<file path="config.mk">
export PLATFORM = asap7
export DESIGN_NAME = pool1
export DESIGN_NICKNAME = d
export VERILOG_FILES = /design/src/rtl/pool1.sv
export SDC_FILE = /design/constraint.sdc
export NUM_CORES = 2
export LEC_CHECK = 0
export BUFFER_PORTS_ARGS = -buffer_cell BUFx4_ASAP7_75t_R
export CORE_MARGIN = 3
export CORE_UTILIZATION = 45
export CORNER = WC
export DETAILED_ROUTE_END_ITERATION = 8
export SYNTH_ARGS = -nofsm -noshare
export SYNTH_HDL_FRONTEND = slang
export SYNTH_SLANG_ARGS = --single-unit
</file>
<file path="constraint.sdc">
# times in ps, capacitances in fF
create_clock -name clk -period 1180 [get_ports clk]
set_input_delay 59 -clock clk [delete_from_list [all_inputs] [get_ports clk]]
set_output_delay 59 -clock clk [all_outputs]
set_load 10 [all_outputs]
</file>
<file path="src/rtl/pool1.sv">
// 2x2 stride-2 max-pooling stage for the packed multi-channel convolution stream.
// Horizontal pairs meet in h_q; even-row pair maxima wait in a half-width line buffer.
module pool1 #(
    parameter int CH   = 6,
    parameter int DW   = 32,
    parameter int IN_W = 24,
    parameter int IN_H = 24
) (
    input  logic              clk,
    input  logic              rst_n,
    input  logic [CH*DW-1:0]  cnn_data_in,
    input  logic              cnn_data_in_valid,
    output logic [CH*DW-1:0]  cnn_data_out,
    output logic              cnn_data_out_valid,
    output logic              cnn_frame_last
);

    localparam int BW = CH * DW;
    localparam int CW = $clog2(IN_W);
    localparam int RW = $clog2(IN_H);

    logic [CW-1:0] col_q, col_d;
    logic [RW-1:0] row_q, row_d;
    logic [BW-1:0] h_q;
    logic [BW-1:0] out_q;
    logic          valid_q;
    logic          last_q;
    logic [BW-1:0] lbuf [IN_W/2];
    logic [BW-1:0] lbuf_rd;
    logic [BW-1:0] hmax;
    logic [BW-1:0] vmax;
    logic          col_end;
    logic          row_end;

    assign col_end = (col_q == CW'(IN_W - 1));
    assign row_end = (row_q == RW'(IN_H - 1));
    assign lbuf_rd = lbuf[col_q[CW-1:1]];

    always_comb begin
        col_d = col_q;
        row_d = row_q;
        if (cnn_data_in_valid) begin
            if (col_end) begin
                col_d = '0;
                row_d = row_end ? '0 : row_q + 1'b1;
            end else begin
                col_d = col_q + 1'b1;
            end
        end
    end

    // Per-channel unsigned max; ties pick either operand, which are equal anyway.
    always_comb begin
        hmax = '0;
        vmax = '0;
        for (int c = 0; c < CH; c++) begin
            hmax[c*DW +: DW] = (h_q[c*DW +: DW] >= cnn_data_in[c*DW +: DW]) ?
                               h_q[c*DW +: DW] : cnn_data_in[c*DW +: DW];
            vmax[c*DW +: DW] = (lbuf_rd[c*DW +: DW] >= hmax[c*DW +: DW]) ?
                               lbuf_rd[c*DW +: DW] : hmax[c*DW +: DW];
        end
    end

    always_ff @(posedge clk or negedge rst_n) begin
        if (!rst_n) begin
            col_q   <= '0;
            row_q   <= '0;
            h_q     <= '0;
            out_q   <= '0;
            valid_q <= 1'b0;
            last_q  <= 1'b0;
        end else begin
            valid_q <= 1'b0;
            last_q  <= 1'b0;
            col_q   <= col_d;
            row_q   <= row_d;
            if (cnn_data_in_valid) begin
                if (!col_q[0]) begin
                    h_q <= cnn_data_in;
                end else if (row_q[0]) begin
                    out_q   <= vmax;
                    valid_q <= 1'b1;
                    last_q  <= row_end && col_end;
                end
            end
        end
    end

    // Not reset: every entry is written on an even row before the odd row reads it.
    always_ff @(posedge clk) begin
        if (cnn_data_in_valid && col_q[0] && !row_q[0]) begin
            lbuf[col_q[CW-1:1]] <= hmax;
        end
    end

    assign cnn_data_out       = out_q;
    assign cnn_data_out_valid = valid_q;
    assign cnn_frame_last     = last_q;

endmodule

</file>
==> metrics.md <==
| Metric | Value |
|---|---|
| Status | `finished clean` |
| Leakage | `around 26000 nW` |
| Pwr Density | `about 6300 nW/um^2` |
| Vias/cell | `roughly 8.6` |
| Clk slew on worst S/H paths | `between 20 and 30 ps` |
| Worst IR drop on VDD | `~3000 uV` |
| Slew @ Worst Pin | `~270 ps` |
| Crit path capture type | `flip-flop` |
| Die W | `72.92 um` |
| Die area | `~5300 um^2` |
| Kind of critical path | `flip-flop to flip-flop` |
| Seq/Total Area, Yosys | `40.78%` |
| # setup viols final | `0` |
| CP required | `approximately 1300 ps` |
| Htree depth | `4` |
| Power, Total | `0.01381 W` |
| NumNets Final | `approximately 16000` |
| Rows | `246` |
| Mean post-synth cell area | `between 0.1 and 0.15 um^2` |
| Arrival @ worst endpoint | `1248 ps` |
| Largest area contributor in the synthesized netlist | `DFFHQNx1` |
| Gate Count Post-Synth | `~16000` |
| FMAX | `roughly 900 MHz` |
| Placer Congestion | `~0.58` |
| Port bufs | `between 300 and 400` |
| Largest net degree at the start of global routing | `between 80 and 90` |
| Wirelength per Cell | `approximately 3.1 um` |
| Synth Flop Type | `DFFHQNx1` |
| FFs w/ async S/R, synth | `roughly 15%` |
| First-pass GRT wire length | `roughly 77000 um` |
| CTS sink count | `2700` |
| Post-CTS setup buffer count | `0` |
| Post-route ant nets | `0` |
| CTS buffer count | `between 150 and 200` |
| Total gr overflow | `0` |
| Post-synthesis cell type count | `between 40 and 50` |
| Hold Buf Count CTS | `between 700 and 800` |
| Fill count | `approximately 22000` |
| TritonCTS clock tree | `done` |
| Final Critical Period | `roughly 1100 ps` |
| Hold crit path type | `primary input to flip-flop` |
| Die span in y | `around 73 um` |
| DR pass1 iterations | `7` |
| Residual DRC | `0` |
| Initial Util | `45.39%` |
| Share of cells above drive strength 1 | `a little over a third` |
| #FFs+latches synth | `2700` |
| Area Growth Syn to Fin | `7.933%` |
| Final core occ | `between 40 and 50%` |
| Core area | `~4400 um^2` |
| CTS root buf | `BUFx16f` |
| Initial DRC count | `3226` |
| Most common cell in the netlist | `OA21x2` |
| CTS Buffer Depth | `4` |
| Fin crit share | `between 90% and 100%` |
| Max FO, Critical Path | `38` |
| Vias | `about 150k` |
| Routed WL | `53130 um` |
| Max Cap Viol | `0` |
| Startpoint Class | `flip-flop` |
| Share of the synthesized area in the top cell type | `about a third` |
| Final TNS setup | `0 ps` |
| Vias in the first global route | `around 120k` |
| Ports | `about 390` |
| Ant diodes | `0` |
| Slew Limit Headroom | `16.94%` |
| Synth warnings | `1` |
| DP HPWL | `32350 um` |
| RSZ-0062 raised after global routing | `false` |
| Fin. Hold Viols | `0` |
| Clock Latency Late Sink | `between 150 and 200 ps` |
| Synth top area cells | `DFFHQNx1 33%, OA21x2 12%, NAND2x1 9.9%` |
| Global-route usage over all layers | `roughly 11%` |
| Synth cell count leaders | `2382 x OA21x2, 2304 x DFFHQNx1, 2279 x NAND2x1` |
| Synthesized area | `between 2000 and 2500 um^2` |
| Hold Slack | `around 36 ps` |
| Worst Skew | `15.46 ps` |
| Max-slew violation count | `0` |
-- sequential cells by signal, indices dropped and copies added, names as in the netlist --
signal,count
col_q,5
cnn_data_out_valid,1
cnn_data_out,192
cnn_frame_last,1
row_q,5
h_q,192
lbuf,2304
-- cells in the final DEF (no fill, tap or decap), drive strengths merged, types with 32 or more instances in the layout --
cell type,netlist,layout
NOR3,32,32
OAI22,456,456
AND4,62,62
INV,1231,1268
NAND2,2279,2279
AND2,144,144
XNOR2,149,149
DFFASRHQN,396,396
AND3,399,399
OR4,129,129
AOI21,132,132
AO21,1242,1242
OA21,2382,2382
NOR2,455,455
OA22,67,67
TIEHI,1,396
BUF,1490,1857
AO221,69,69
MAJ,81,81
DFFHQN,2304,2304
AO22,46,46
AOI22,47,47
OR2,162,162
AOI221,69,69
OAI21,80,80
OR3,653,653
OA211,748,748
-- report_power, final --
group | switching, W | total, W | internal, W
Sequential | 0.000615 | 0.00439 | 0.00377
Combinational | 0.00386 | 0.00731 | 0.00344
Clock | 0.000801 | 0.00210 | 0.00130
Total | 0.00528 | 0.0138 | 0.00851
-- layout make-up --
class	instances	area, um^2	share of cell area [%]
Multi-Input combinational cell	10090	1029	47.31
Sequential cell	2700	822.0	37.79
Timing Repair Buffer	1607	139.0	6.390
Clock buffer	250	86.33	3.969
Inverter	1231	53.96	2.481
Tap cell	740	21.58	0.9920
Tie cell	396	17.32	0.7963
Clock inverter	45	5.949	0.2735
-- routing by layer --
metal  up-vias  GRT usage (%)  wire length [um]
M1       53850              -                 -
M2       84370          28.95             22300
M3        7200          23.33             25580
M4         620          1.594              4221
M5           4          1.464              1016
M6           0              0                 3
M7           -              0                 0
-- stage by stage --
stage          setup WS, ps  std cells  area [um^2]
6_report              71.57      17050         2175
5_1_grt               47.00      17050         2175
4_1_cts               79.80      17050         2175
3_5_place_dp          89.90      15970         2026
3_3_place_gp          94.54      15970         2026
2_1_floorplan         230.0      15900         2033
-- path summary, 6_finish.rpt --
kind                                endpoint             from  slack [ps]  depth (start not counted)
max in group asynchronous  cnn_data_out[100]            rst_n         831                          8
hold reg to reg                 lbuf[2][167]     lbuf[2][167]          83                          1
hold / removal                       h_q[75]  cnn_data_in[75]          36                          6
min in group asynchronous  cnn_data_out[152]            rst_n          40                          6
setup / recovery           cnn_data_out[129]         h_q[148]          72                         15
setup reg to reg           cnn_data_out[129]         h_q[148]          72                         15
-- worst max-delay path, cell delays in order (launching register included) --
cell         delay, ps
DFFASRHQNx1        114
XNOR2x2             68
OR5x1               83
OR5x1               90
AO211x2             47
AO31x2              33
BUFx3               74
AO21x1              58
OAI21x1             47
XNOR2x2             68
AND5x1              61
AND5x1              73
OA21x2              45
BUFx2               99
OR4x1               54
OA211x2             39
-- cells by family (layout without fill, tap and decap cells) --
| kind of cell | count (synthesis) | in the layout | share of synthesized area (%) |
|---|---|---|---|
| adders and majority gates | 81 | 81 | 0.5274 |
| xor gates and xnor gates | 173 | 173 | 1.380 |
| DFF | 2700 | 2700 | 40.78 |
| buffers and inverters | 2721 | 3133 | 8.182 |
| other | 1 | 396 | 0.002170 |
| AOI/OAI and AO/OA | 5450 | 5450 | 29.70 |
| and+or+nand+nor | 4381 | 4381 | 19.43 |
(Power assumes the default switching activity.)
